`config.mk`:
```
export PLATFORM = ihp-sg13g2
export DESIGN_NAME = reg_write_ctrl
export DESIGN_NICKNAME = d
export VERILOG_FILES = /design/src/rtl/reg_write_ctrl.sv
export SDC_FILE = /design/constraint.sdc
export NUM_CORES = 1
export LEC_CHECK = 0
export ABC_CLOCK_PERIOD_IN_PS = 2300
export BUFFER_PORTS_ARGS = -buffer_cell sg13g2_buf_2
export CAP_MARGIN = 0
export CORE_MARGIN = 25
export CORE_UTILIZATION = 48
export DETAILED_ROUTE_END_ITERATION = 10
export PLACE_DENSITY_LB_ADDON = 0.05
export RECOVER_POWER = 100
export SYNTH_ARGS = -nofsm -noshare
export SYNTH_HDL_FRONTEND = slang
export SYNTH_SLANG_ARGS = --single-unit
export TNS_END_PERCENT = 50
```
`constraint.sdc`:
```
create_clock -name r_clk -period 2.3 [get_ports r_clk]
set_clock_uncertainty 0.05 [all_clocks]
set_input_delay 0.46 -clock r_clk [delete_from_list [all_inputs] [get_ports r_clk]]
set_output_delay 0.46 -clock r_clk [all_outputs]
set_load 0.02 [all_outputs]
```
`src/rtl/reg_write_ctrl.sv`:
```
// reg_write_ctrl: owns the single write port of the pipeline register file.
// After reset it sweeps zeros into every entry. It then acts as the MEM/WB
// writeback register: it picks ALU or load data, drops writes to $zero,
// exports a forwarding copy of the in-flight write and counts retired writes.
module reg_write_ctrl #(
    parameter int DWIDTH   = 32,
    parameter int AWIDTH   = 5,
    parameter bit CLEAR_EN = 1'b1,
    parameter int CWIDTH   = 16
) (
    input  logic              r_clk,
    input  logic              r_rst,
    input  logic              in_valid,
    output logic              in_ready,
    input  logic              in_reg_write,
    input  logic              in_mem_to_reg,
    input  logic [AWIDTH-1:0] in_rd,
    input  logic [DWIDTH-1:0] in_alu_result,
    input  logic [DWIDTH-1:0] in_mem_data,
    output logic              r_wr_en,
    output logic [AWIDTH-1:0] r_addr_in,
    output logic [DWIDTH-1:0] r_data_in,
    output logic              fwd_valid,
    output logic [AWIDTH-1:0] fwd_addr,
    output logic [DWIDTH-1:0] fwd_data,
    output logic              init_done,
    output logic [CWIDTH-1:0] wb_count
);

    typedef enum logic {CLEAR, RUN} state_t;

    localparam logic [AWIDTH:0]   CNT_ONE = 1;
    localparam logic [CWIDTH-1:0] WB_ONE  = 1;

    state_t            state_reg, state_next;
    // One extra bit: the MSB rises after the last address has been issued,
    // which gives the extra edge that leaves CLEAR with r_wr_en low.
    logic [AWIDTH:0]   cnt_reg;
    logic              sweep_end;
    logic              accept;
    logic              issue;
    logic              wb_sat;
    logic [DWIDTH-1:0] wb_data;

    assign sweep_end = cnt_reg[AWIDTH];
    // Reset is folded in so that a CLEAR_EN=0 build does not advertise
    // readiness while it is held in reset.
    assign in_ready  = (state_reg == RUN) && !r_rst;
    assign accept    = in_valid && in_ready;
    assign issue     = in_reg_write && (in_rd != '0);
    assign wb_sat    = &wb_count;
    assign wb_data   = in_mem_to_reg ? in_mem_data : in_alu_result;

    // Clear writes are kept out of the forwarding path: r_wr_en is only ever
    // high in RUN for genuine writebacks, because the edge that enters RUN
    // also drops r_wr_en.
    assign fwd_valid = r_wr_en && (state_reg == RUN);
    assign fwd_addr  = r_addr_in;
    assign fwd_data  = r_data_in;

    // State register
    always_ff @(posedge r_clk or posedge r_rst) begin
        if (r_rst) begin
            state_reg <= CLEAR_EN ? CLEAR : RUN;
        end else begin
            state_reg <= state_next;
        end
    end

    // Next-state: leave CLEAR once every address has been written
    always_comb begin
        state_next = state_reg;
        case (state_reg)
            CLEAR:   if (sweep_end) state_next = RUN;
            RUN:     state_next = RUN;
            default: state_next = state_reg;
        endcase
    end

    // Write port, sweep counter, init flag and retired-write counter
    always_ff @(posedge r_clk or posedge r_rst) begin
        if (r_rst) begin
            cnt_reg   <= '0;
            r_wr_en   <= 1'b0;
            r_addr_in <= '0;
            r_data_in <= '0;
            init_done <= 1'b0;
            wb_count  <= '0;
        end else begin
            case (state_reg)
                CLEAR: begin
                    if (!sweep_end) begin
                        r_wr_en   <= 1'b1;
                        r_addr_in <= cnt_reg[AWIDTH-1:0];
                        r_data_in <= '0;
                        cnt_reg   <= cnt_reg + CNT_ONE;
                    end else begin
                        r_wr_en   <= 1'b0;
                        init_done <= 1'b1;
                    end
                end
                RUN: begin
                    init_done <= 1'b1;
                    if (accept) begin
                        r_wr_en   <= issue;
                        r_addr_in <= in_rd;
                        r_data_in <= wb_data;
                        if (issue && !wb_sat) begin
                            wb_count <= wb_count + WB_ONE;
                        end
                    end else begin
                        // Address and data hold; only the enable drops.
                        r_wr_en <= 1'b0;
                    end
                end
                default: r_wr_en <= 1'b0;
            endcase
        end
    end

endmodule

```
=== Word level (Yosys, flattened, before mapping) ===
Cells that the tools add are included.

* Word-level logic and storage cells: 42
* Flip-flop bits (word level): 62
* Bits of input ports: 74
* Output and inout port bits: 94

* Equality and inequality tests: 3
* Multiplexer cells: 15
* Bitwise logic cells: 2
* Reductions and logical operators: 12
* $add $sub $neg: 2

{| class="wikitable"
|+ Operators with widths
! cell !! count
|-
| 2-to-1 mux 32 bit || 3
|-
| case mux 32 bit (2 select lines) || 1
|-
| adder 16 x 1 -> 16 bit (second input constant) || 1
|-
| AND reduction 16 bit || 1
|-
| 2-to-1 mux 5 bit || 2
|-
| case mux 5 bit (2 select lines) || 1
|-
| adder 6 x 1 -> 6 bit (second input constant) || 1
|-
| 2-to-1 mux 6 bit || 1
|-
| case mux 1 bit (2 select lines) || 3
|-
| logical AND 1 bit || 5
|-
| nonzero test 5 bit || 1
|-
| 2-to-1 mux 1 bit || 4
|-
| inequality test 2 bit (second input constant) || 2
|-
| AND reduction 2 bit || 2
|-
| AND reduction 3 bit || 1
|-
| zero test 1 bit || 2
|-
| inequality test 2 x 1 -> 1 bit (second input constant) || 1
|-
| inverter 1 bit || 2
|}

=== Longest topological paths before layout ===
Gate-level depths: netlist of run 1.

* Word-level depth: 5
* Depth in mapped cells: 7
* Depth with buffers taken out: 5

=== Least setup slack after synthesis of run 1 ===
No wires, ideal clock.

* Path type: in2reg
* Start point: in r_rst
* End point: reg wb_count[12]
* Path slack: 0.863 ns
* Cell stages on the path: 5
* Buffers on the path: 0
* Required time: 2.125 ns
* Library setup time: 0.125 ns
* Data arrival time: 1.262 ns
* Cells stage by stage: nor2b_2 nand3_1 nor3_2 nand4_1 xnor2_1

* Word-level cells in the longest chain between the ends: 4

{| class="wikitable"
|+ Ends and longest elaborated chain
! what !! line !! RTL
|-
| from (decl) || 12 || <nowiki>input logic r_rst,</nowiki>
|-
| zero test 1 bit (no line) || n/a ||
|-
| logical AND 1 bit || 48 || <nowiki>assign in_ready = (state_reg == RUN) && !r_rst;</nowiki>
|-
| logical AND 1 bit || 49 || <nowiki>assign accept = in_valid && in_ready;</nowiki>
|-
| AND reduction 3 bit (no line) || n/a ||
|-
| to (signal assigned) || 109 || <nowiki>wb_count <= wb_count + WB_ONE;</nowiki>
|-
| to (decl) || 27 || <nowiki>output logic [CWIDTH-1:0] wb_count</nowiki>
|}

Every way passes these cells.
A chain may end at the register's enable or synchronous reset.

=== Worst setup path in the final report of run 1 ===
* Start point: reg state_reg
* End point: reg wb_count[12]

* Word-level cells in the longest chain between the ends: 3

{| class="wikitable"
|+ Ends and longest elaborated chain
! what !! line !! RTL
|-
| from (decl) || 35 || <nowiki>state_t state_reg, state_next;</nowiki>
|-
| from (signal assigned) || 64 || <nowiki>state_reg <= CLEAR_EN ? CLEAR : RUN;</nowiki>
|-
| from (signal assigned) || 66 || <nowiki>state_reg <= state_next;</nowiki>
|-
| logical AND 1 bit || 48 ||
|-
| logical AND 1 bit || 49 ||
|-
| AND reduction 3 bit (no line) (*) || n/a ||
|}

Mark *: on every way between the ends. The rest lies on a longest branch, timed or not.

==> results_dict.tcl, run 1 <==
set metrics [dict create \
    vdd_drop_max_uv 5900 \
    fill_cells 656 \
    numClockSinks 62 \
    ys_seq_elements 62 \
    nets 578 \
    synth.distinct_cells 24 \
    cts-resized-gates 0 \
    drv_fanout 1 \
    viasPerCell 5.38 \
    yosysSeqAreaShare_pct 52.9 \
    path_clk_slew_ns 0.03 \
    crit_path_end_kind "register" \
    slew_headroom_pct 85.0 \
    syn_nets 410 \
    h-tree-depth 4 \
    syn_inst 336 \
    final-setup-viol-count 0 \
    drt_first_pass_iters 4 \
    cp_data_required_time_ns 2.46 \
    p_leak_nw 292 \
    postRouteWirelength_um 14000 \
    worst_slew_pin_slew_ns 0.375 \
    grt_overflow 0 \
    insertion_delay_ns 0.33 \
    synth_top_area_share_pct 52.9 \
    start_util_pct 50.0 \
    ys_warn_count 1 \
    grt_first_pass_wirelength_um 21300 \
    crit_buf_inv 1 \
    power_mw 2.89 \
    path_max_fanout 6 \
    track_usage_pct 7.63 \
    worst_hold_path_type "reg2reg" \
    cp.arrival_ns 1.68 \
    crit_path_max_incr_delay_ns 0.35 \
    dr_wl_metal3_um 6290 \
    postCtsSetupRepairBufs 0 \
    drive_above_1_share_pct 17.5 \
    die_h_um 159 \
    finish.utilization_pct 63.8 \
    maxCapViolations 0 \
    placementRows 28 \
    final.setup.tns_ns 0 \
    pwr-share-comb_pct 14.8 \
    critPathLaunchType "register" \
    cts_tree "built" \
    synthTopCellsByArea "dfrbpq_1 (53%), mux2_1 (11%), buf_1 (6.8%), nand3_1 (6.3%), o21ai_1 (5.4%)" \
    max_freq_mhz 657 \
    routedWlPerCell_um 27.8 \
    drc 0 \
    pwr-share-seq_pct 56.8 \
    routed-wl-metal4_um 83 \
    fp.dieW_um 159 \
    critical_path_class "reg2reg" \
    synth_top_cell_by_area "dfrbpq_1" \
    pin_count 168 \
    metal2_length_um 7620 \
    crit_family "simple AND/OR/NAND/NOR gates" \
    p_sw_uw 619 \
    p_int_mw 2.27 \
    portBuffers 167 \
    first_global_vias 2948 \
    avgSynthCellArea_um2 17.1 \
    p_clk_share_pct 28.5 \
    switching_share_pct 21.4 \
    fin_crit_sh_pct 66.2 \
    die_area_mm2 0.0254 \
    layout_commonest_cell "buf_1" \
    area_growth_pct 27.6 \
    vias 2714 \
    violations "max-fanout violations" \
    nWellTaps 0 \
    mostFrequentLayoutCells "buf_1 (133), buf_2 (71), dfrbpq_1 (62)" \
    largest_reg_flops 32 \
    finalHoldViolCount 0 \
    crit_slowest_cell "nor3_1" \
    drt-initial-drc-count 100 \
    place_ws_ns 0.675 \
    postCtsHoldBufs 0 \
    final_max_slew_viol_count 0 \
    drt.antenna.violating_nets 0 \
    fin_cells 504 \
    worstPathCellList "nor2b_1 -> nand3_1 -> nor3_1 -> buf_1 -> nand4_1 -> xnor2_1" \
    grt_start_max_net_pins 17 \
    core_area_mm2 0.0115 \
    post-dp-hpwl_um 11800 \
    grt_setup_unrepaired "no" \
    antenna_found_initial 0 \
    numCtsBuffers 17 \
    clk_path_buf_depth 2 \
    synthesis.area_mm2 0.00574 \
    status "finished, violations left" \
    powerDensity_mw_per_mm2 395 \
    clockRootBuffer "buf_4" \
    period_minus_slack_ns 1.52 \
    antenna-diode-count 0 \
    place_inst 485 \
    setup_ws_ns 0.778 \
    place.gp.congestion 0.580 \
]
-- routing by layer --
metal / track usage [%] / share of wire [%] / up-vias
Metal1: - / - / 1479
Metal2: 18.9 / 54 / 1213
Metal4: 0 / 0.59 / 0
Metal5: 0 / 0 / -
Metal3: 12.3 / 45 / 22
-- stage by stage --
| step | hold slack, ns | instance area, µm² |
|---|---|---|
| after CTS | 0.229 | 7510 |
| after floorplan | 0.208 | 5740 |
| after detailed placement | 0.225 | 7110 |
| after global routing | 0.246 | 7320 |
| final | 0.227 | 7320 |
| after global placement | 0.221 | 7110 |
-- Yosys cell counts (all sizes together) --
cell type and n:
buf 55, dfrbpq 62, nand2b 2, nand3 40, nand2 7, nor4 1
nand4 5, and2 5, nor3 1, nor2b 7, xor2 2, o21ai 34
and4 4, mux2 35, a21oi 14, inv 37, xnor2 12, and3 3
a21o 2, nor2 7, a22oi 1
-- final cells by class --
| class | count | area, µm² | share of cell area [%] |
|---|---|---|---|
| inverters | 37 | 201 | 2.75 |
| flip-flops and latches | 62 | 3040 | 41.5 |
| clock buffers | 17 | 392 | 5.35 |
| multi-input cells | 182 | 2070 | 28.3 |
| clock inverters | 2 | 10.9 | 0.149 |
| repair buffers | 204 | 1610 | 22.0 |
-- power by group through the flow --
| stage | registers, mW | logic, mW | clock network (mW) |
|---|---|---|---|
| floorplan | 1.71 | 0.209 | 0 |
| global placement | 1.65 | 0.471 | 0 |
| detailed placement | 1.66 | 0.474 | 0 |
| CTS | 1.65 | 0.476 | 0.838 |
| global route | 1.66 | 0.468 | 0.889 |
| finish | 1.64 | 0.426 | 0.822 |
-- path summary, 6_finish.rpt --
path	from	to	slack, ns	cells past startpoint
min in group asynchronous	r_rst	wb_count[5]	0.39	2
setup reg to reg	state_reg	wb_count[12]	0.78	6
max in group asynchronous	r_rst	fwd_data[3]	1.21	5
hold / removal	cnt_reg[4]	cnt_reg[4]	0.23	1
setup / recovery	state_reg	wb_count[12]	0.78	6
hold reg to reg	cnt_reg[4]	cnt_reg[4]	0.23	1
-- cells by family (layout without fill, tap and decap cells) --
kind of cell              count (synthesis)  in the layout  share of synthesized area [%]
AOI/OAI and AO/OA                        51             51                           8.22
xor gates and xnor gates                 14             14                           3.54
buffers and inverters                    92            260                           10.7
DFF                                      62             62                           52.9
muxes                                    35             35                           11.1
and+or+nand+nor                          82             82                           13.5
Note: power is estimated with default switching activity, not from simulation.
==> run 2, diff against run 1 <==
--- a/config.mk
+++ b/config.mk
@@ -5,11 +5,12 @@
 export SDC_FILE = /design/constraint.sdc
 export NUM_CORES = 1
 export LEC_CHECK = 0
-export ABC_CLOCK_PERIOD_IN_PS = 2300
+export ABC_AREA = 1
+export ABC_CLOCK_PERIOD_IN_PS = 1300
 export BUFFER_PORTS_ARGS = -buffer_cell sg13g2_buf_2
 export CAP_MARGIN = 0
 export CORE_MARGIN = 25
-export CORE_UTILIZATION = 48
+export CORE_UTILIZATION = 44
 export DETAILED_ROUTE_END_ITERATION = 10
 export PLACE_DENSITY_LB_ADDON = 0.05
 export RECOVER_POWER = 100
==> constraint.sdc (replaced) <==
create_clock -name r_clk -period 1.3 [get_ports r_clk]
set_clock_uncertainty 0.05 [all_clocks]
set_input_delay 0.26 -clock r_clk [delete_from_list [all_inputs] [get_ports r_clk]]
set_output_delay 0.26 -clock r_clk [all_outputs]
set_load 0.02 [all_outputs]
==> results_dict.tcl, run 2 <==
set metrics [dict create \
    period_minus_slack_ns 1.46 \
    hold-path-endpoint "fwd_addr[0]" \
    routedWlPerCell_um 25.9 \
    reg2reg_slack_ns -0.16 \
    synth_ff_type "dfrbpq_1" \
    vdd_drop_max_uv 10800 \
    clockRootBuffer "buf_4" \
    avgSynthCellArea_um2 15.9 \
    synth_top_cell_by_area "dfrbpq_1" \
    viasPerCell 5.09 \
    clk_path_buf_depth 2 \
    cp.arrival_ns 1.62 \
    critPathLaunchType "register" \
    violations "max-fanout violations, negative setup slack" \
    path_max_fanout 4 \
    cts_tree "built" \
    final-setup-viol-count 25 \
    place_ws_ns -0.172 \
    r2r-end "wb_count[7]" \
    largest_reg_flops 32 \
    reg2regPathDepth 12 \
    crit_path_end_kind "register" \
    worst_slew_pin_slew_ns 0.236 \
    mostFrequentLayoutCells "buf_1 (149), buf_2 (81), dfrbpq_1 (59)" \
    syn_inst 383 \
    core_area_mm2 0.0133 \
    track_usage_pct 7.15 \
    finalHoldViolCount 0 \
    drt-initial-drc-count 123 \
    synth_most_common_cell "dfrbpq_1" \
    drt_first_pass_iters 4 \
    ys_warn_count 1 \
    fin_crit_sh_pct 112 \
    drt.antenna.violating_nets 0 \
    drv_fanout 1 \
    finish.utilization_pct 61.2 \
    antenna_found_initial 0 \
    max_freq_mhz 686 \
    vias 2990 \
    drc 0 \
    place.gp.congestion 0.611 \
    grt_start_max_net_pins 17 \
    fp.dieW_um 168 \
    synth.distinct_cells 22 \
    die_h_um 168 \
    grt_first_pass_wirelength_um 22100 \
    synth_top_area_share_pct 49.9 \
    setup_ws_ns -0.157 \
    grt_setup_unrepaired "yes" \
    slew_headroom_pct 90.6 \
    ys_seq_elements 62 \
    final_max_slew_viol_count 0 \
    ys_top_cells_by_count "dfrbpq_1 (62), buf_1 (53), inv_1 (53)" \
    yosysSeqAreaShare_pct 49.9 \
    drive_above_1_share_pct 25.0 \
    path_clk_slew_ns 0.03 \
    layout_commonest_cell "buf_1" \
    min-delay-start "in_rd[0]" \
    maxCapViolations 0 \
    grt_overflow 0 \
    first_global_vias 3129 \
    die_area_mm2 0.0281 \
    pin_count 168 \
    nWellTaps 0 \
    reg2reg_from "wb_count[1]" \
    worst_hold_path.num_cells 4 \
    insertion_delay_ns 0.32 \
    nets 661 \
    numClockSinks 62 \
    syn_nets 457 \
    cp_data_required_time_ns 1.46 \
    antenna-diode-count 0 \
    start_util_pct 45.8 \
    area_growth_pct 33.5 \
    post-dp-hpwl_um 12900 \
    p_leak_nw 370 \
    portBuffers 167 \
    critical_path_class "reg2reg" \
    postRouteWirelength_um 15200 \
    synthTopCellsByArea "dfrbpq_1 (50%), mux2_1 (11%), buf_1 (6.3%), o21ai_1 (5.5%), a21oi_1 (5.2%)" \
    powerDensity_mw_per_mm2 651 \
    numCtsBuffers 17 \
    h-tree-depth 4 \
    worst_hold_path_type "in2reg" \
    placementRows 30 \
    synthesis.area_mm2 0.00609 \
    status "finished, violations left" \
]
## run 2: cell types whose count changed after synthesis, moves of 4 or more
cell / before / now
inv_1: 37 / 53
nand3_1: 40 / 15
nor2b_1: 6 / 0
nor3_1: 0 / 4
and4_1: 4 / 0
a21oi_1: 14 / 35
nand2_1: 7 / 25
nand2_2: 0 / 22
nor2_1: 6 / 11
## run 2: worst max path at each step
stage / slack, ns / to / start
2_1_floorplan: -0.33 / wb_count[0] / wb_count[0]
3_3_place_gp: -0.12 / wb_count[7] / wb_count[2]
3_5_place_dp: -0.17 / wb_count[7] / wb_count[2]
4_1_cts: -0.18 / wb_count[7] / wb_count[1]
5_1_grt: -0.31 / wb_count[7] / wb_count[1]
6_report: -0.16 / wb_count[7] / wb_count[1]
## run 2: power breakdown
part | total (mW) | internal (mW) | switching, mW
clock | 1.46 | 0.929 | 0.532
sequential | 2.91 | 2.81 | 0.0991
combinational | 0.921 | 0.376 | 0.544
total | 5.29 | 4.12 | 1.18
## run 2: layer usage
layer	track usage, %	vias up	wire (µm)
Metal5	0	-	0
Metal2	16.7	1318	7950
Metal4	0	0	24
Metal3	12.3	8	7220
Metal1	-	1664	-
## run 2: area by class of cell
class / count / area (µm²)
clock inverter: 2 / 10.9
inverter: 53 / 292
multi-input combinational: 212 / 2360
fill: 746 / 5150
timing repair buffer: 241 / 2030
sequential: 62 / 3040
clock buffer: 17 / 392
## run 2: timing repair
action,4_1_cts,5_1_grt
gates resized for setup,5,11
hold buffers,0,0
cloned,0,0
setup endpoints to repair,17,37
setup buffers,2,2
## run 2: critical path: stages (launching register included)
cell and delay (ns):
dfrbpq_2 0.19, nand2_2 0.06, nor3_2 0.08, nand4_1 0.16, nor3_2 0.11, nand4_1 0.15, nor3_2 0.10, nand3_1 0.10
buf_4 0.11, nand2_2 0.06, buf_2 0.10, nand2_2 0.05, nand2_2 0.03
## run 2: kinds of logic (layout without fill, tap and decap cells)
group	after synthesis	count (layout)	synth area share (%)
compound gates	73	73	10.9
flops	62	62	49.9
mux	36	36	10.7
xor+xnor	13	13	3.10
simple gates	90	90	13.4
buf+inv	109	313	11.9
## run 2: metrics by stage
stage,TNS [ns],instance area (µm²),std cells,hold slack [ns],power [mW]
6_report,-2.24,8130,587,0.166,5.29
5_1_grt,-7.81,8130,587,0.143,5.51
4_1_cts,-2.42,8300,586,0.153,5.42
3_5_place_dp,-2.39,7860,565,0.228,3.96
3_3_place_gp,-1.60,7860,565,0.222,3.95
2_1_floorplan,-7.31,6090,383,0.210,3.48
==> run 3, diff against run 2 <==
--- a/config.mk
+++ b/config.mk
@@ -14,6 +14,7 @@
 export DETAILED_ROUTE_END_ITERATION = 10
 export PLACE_DENSITY_LB_ADDON = 0.05
 export RECOVER_POWER = 100
+export SKIP_LAST_GASP = 1
 export SYNTH_ARGS = -nofsm -noshare
 export SYNTH_HDL_FRONTEND = slang
 export SYNTH_SLANG_ARGS = --single-unit
==> results_dict.tcl, run 3 (same netlist as run 2, synthesis figures left out) <==
set metrics [dict create \
    grt_first_pass_wirelength_um 22100 \
    reg2reg_from "wb_count[1]" \
    drt_first_pass_iters 4 \
    clockRootBuffer "buf_4" \
    nWellTaps 0 \
    path_max_fanout 4 \
    numCtsBuffers 17 \
    track_usage_pct 7.15 \
    drv_fanout 1 \
    final.setup.tns_ns -2.33 \
    largest_reg_flops 32 \
    violations "max-fanout violations, negative setup slack" \
    fin_crit_sh_pct 113 \
    die_h_um 168 \
    cp.arrival_ns 1.62 \
    power_mw 5.29 \
    worst_slew_pin_slew_ns 0.236 \
    placementRows 30 \
    pin_count 168 \
    crit_path_end "wb_count[7]" \
    reg2reg_slack_ns -0.16 \
    slew_headroom_pct 90.6 \
    setup_ws_ns -0.163 \
    mostFrequentLayoutCells "buf_1 (149), buf_2 (81), dfrbpq_1 (59)" \
    final-setup-viol-count 25 \
    dr_wl_metal3_um 7200 \
    r2r-end "wb_count[7]" \
    first_global_vias 3129 \
    portBuffers 167 \
    post-dp-hpwl_um 12900 \
    nets 661 \
    critPathLaunchType "register" \
    max_freq_mhz 683 \
    clk_path_buf_depth 2 \
    placed_area_mm2 0.00786 \
    postRouteWirelength_um 15200 \
    finalHoldViolCount 0 \
    path_clk_slew_ns 0.03 \
    start_util_pct 45.8 \
    drive_above_1_share_pct 25.7 \
    numClockSinks 62 \
    grt_start_max_net_pins 17 \
    routedWlPerCell_um 25.9 \
    grt_overflow 0 \
    startpoint "wb_count[1]" \
    drc 0 \
    drt.antenna.violating_nets 0 \
    cts_tree "built" \
    vdd_drop_max_uv 10800 \
    layout_commonest_cell "buf_1" \
    antenna-diode-count 0 \
    area_growth_pct 33.8 \
    cp_data_required_time_ns 1.46 \
    drt-initial-drc-count 115 \
    grt_setup_unrepaired "yes" \
    viasPerCell 5.08 \
    fp.dieW_um 168 \
    period_minus_slack_ns 1.46 \
    critical_path_class "reg2reg" \
    die_area_mm2 0.0281 \
    stdcell_area_mm2 0.00815 \
    p_leak_nw 369 \
    finish.utilization_pct 61.4 \
    vias 2981 \
    core_area_mm2 0.0133 \
    fill_cells 744 \
    metal2_length_um 7980 \
    crit_path_end_kind "register" \
    maxCapViolations 0 \
    place.gp.congestion 0.611 \
    routed-wl-metal4_um 21 \
    status "finished, violations left" \
    antenna_found_initial 0 \
    h-tree-depth 4 \
    powerDensity_mw_per_mm2 649 \
    insertion_delay_ns 0.32 \
    reg2regPathDepth 12 \
    final_max_slew_viol_count 0 \
    worst_hold_path_type "in2reg" \
]
run 3: changes by cell type in the layout (fill, tap and decap cells not counted):
cell,delta
nand2_2,+4
buf_4,-1
buf_8,+1
nand2_1,-4
run 3: metrics by stage:
stage	hold slack (ns)	std cells	worst slack [ns]
CTS	0.153	586	-0.179
floorplan	0.210	383	-0.329
finish	0.165	587	-0.163
global route	0.143	587	-0.315
detailed placement	0.228	565	-0.172
global placement	0.222	565	-0.118
run 3: what timing repair did:
action,4_1_cts,5_1_grt
setup endpoints to repair,17,37
pin swaps,0,1
setup buffers,2,2
endpoints found under the hold margin,0,0
resized for setup,1,19
hold buffers,0,0
gates cloned,0,0
run 3: area by class of cell:
class / instances / area [µm²] / area share (%)
Sequential cell: 62 / 3040 / 37.3
Clock buffer: 17 / 392 / 4.81
Clock inverter: 2 / 10.9 / 0.134
Timing Repair Buffer: 241 / 2040 / 25.0
Inverter: 53 / 292 / 3.58
Multi-Input combinational cell: 212 / 2370 / 29.1
run 3: worst min-delay path by stage:
stage,startpoint,end,depth (start not counted)
floorplan,cnt_reg[4],cnt_reg[4],1
global placement,cnt_reg[4],cnt_reg[4],1
detailed placement,init_done,init_done,1
CTS,in_alu_result[6],fwd_data[6],4
global route,in_alu_result[21],fwd_data[21],4
finish,in_rd[0],fwd_addr[0],4
run 3: critical path: stages, from the launching register on:
cell and delay [ns]:
dfrbpq_2 0.19, nand2_2 0.06, nor3_2 0.08, nand4_1 0.16, nor3_2 0.12, nand4_1 0.15, nor3_2 0.10, nand3_1 0.10
buf_4 0.11, nand2_2 0.06, buf_2 0.10, nand2_2 0.05, nand2_2 0.03
run 3: report_power, final:
group | internal (mW) | switching, mW
logic | 0.376 | 0.543
clock network | 0.929 | 0.533
registers | 2.81 | 0.0998
total | 4.12 | 1.18
run 3: routing by layer:
metal	GRT usage [%]	share of wire (%)	vias to the layer above
Metal5	0	0	-
Metal4	0	0.14	0
Metal3	12.3	47	9
Metal2	16.7	52	1307
Metal1	-	-	1665
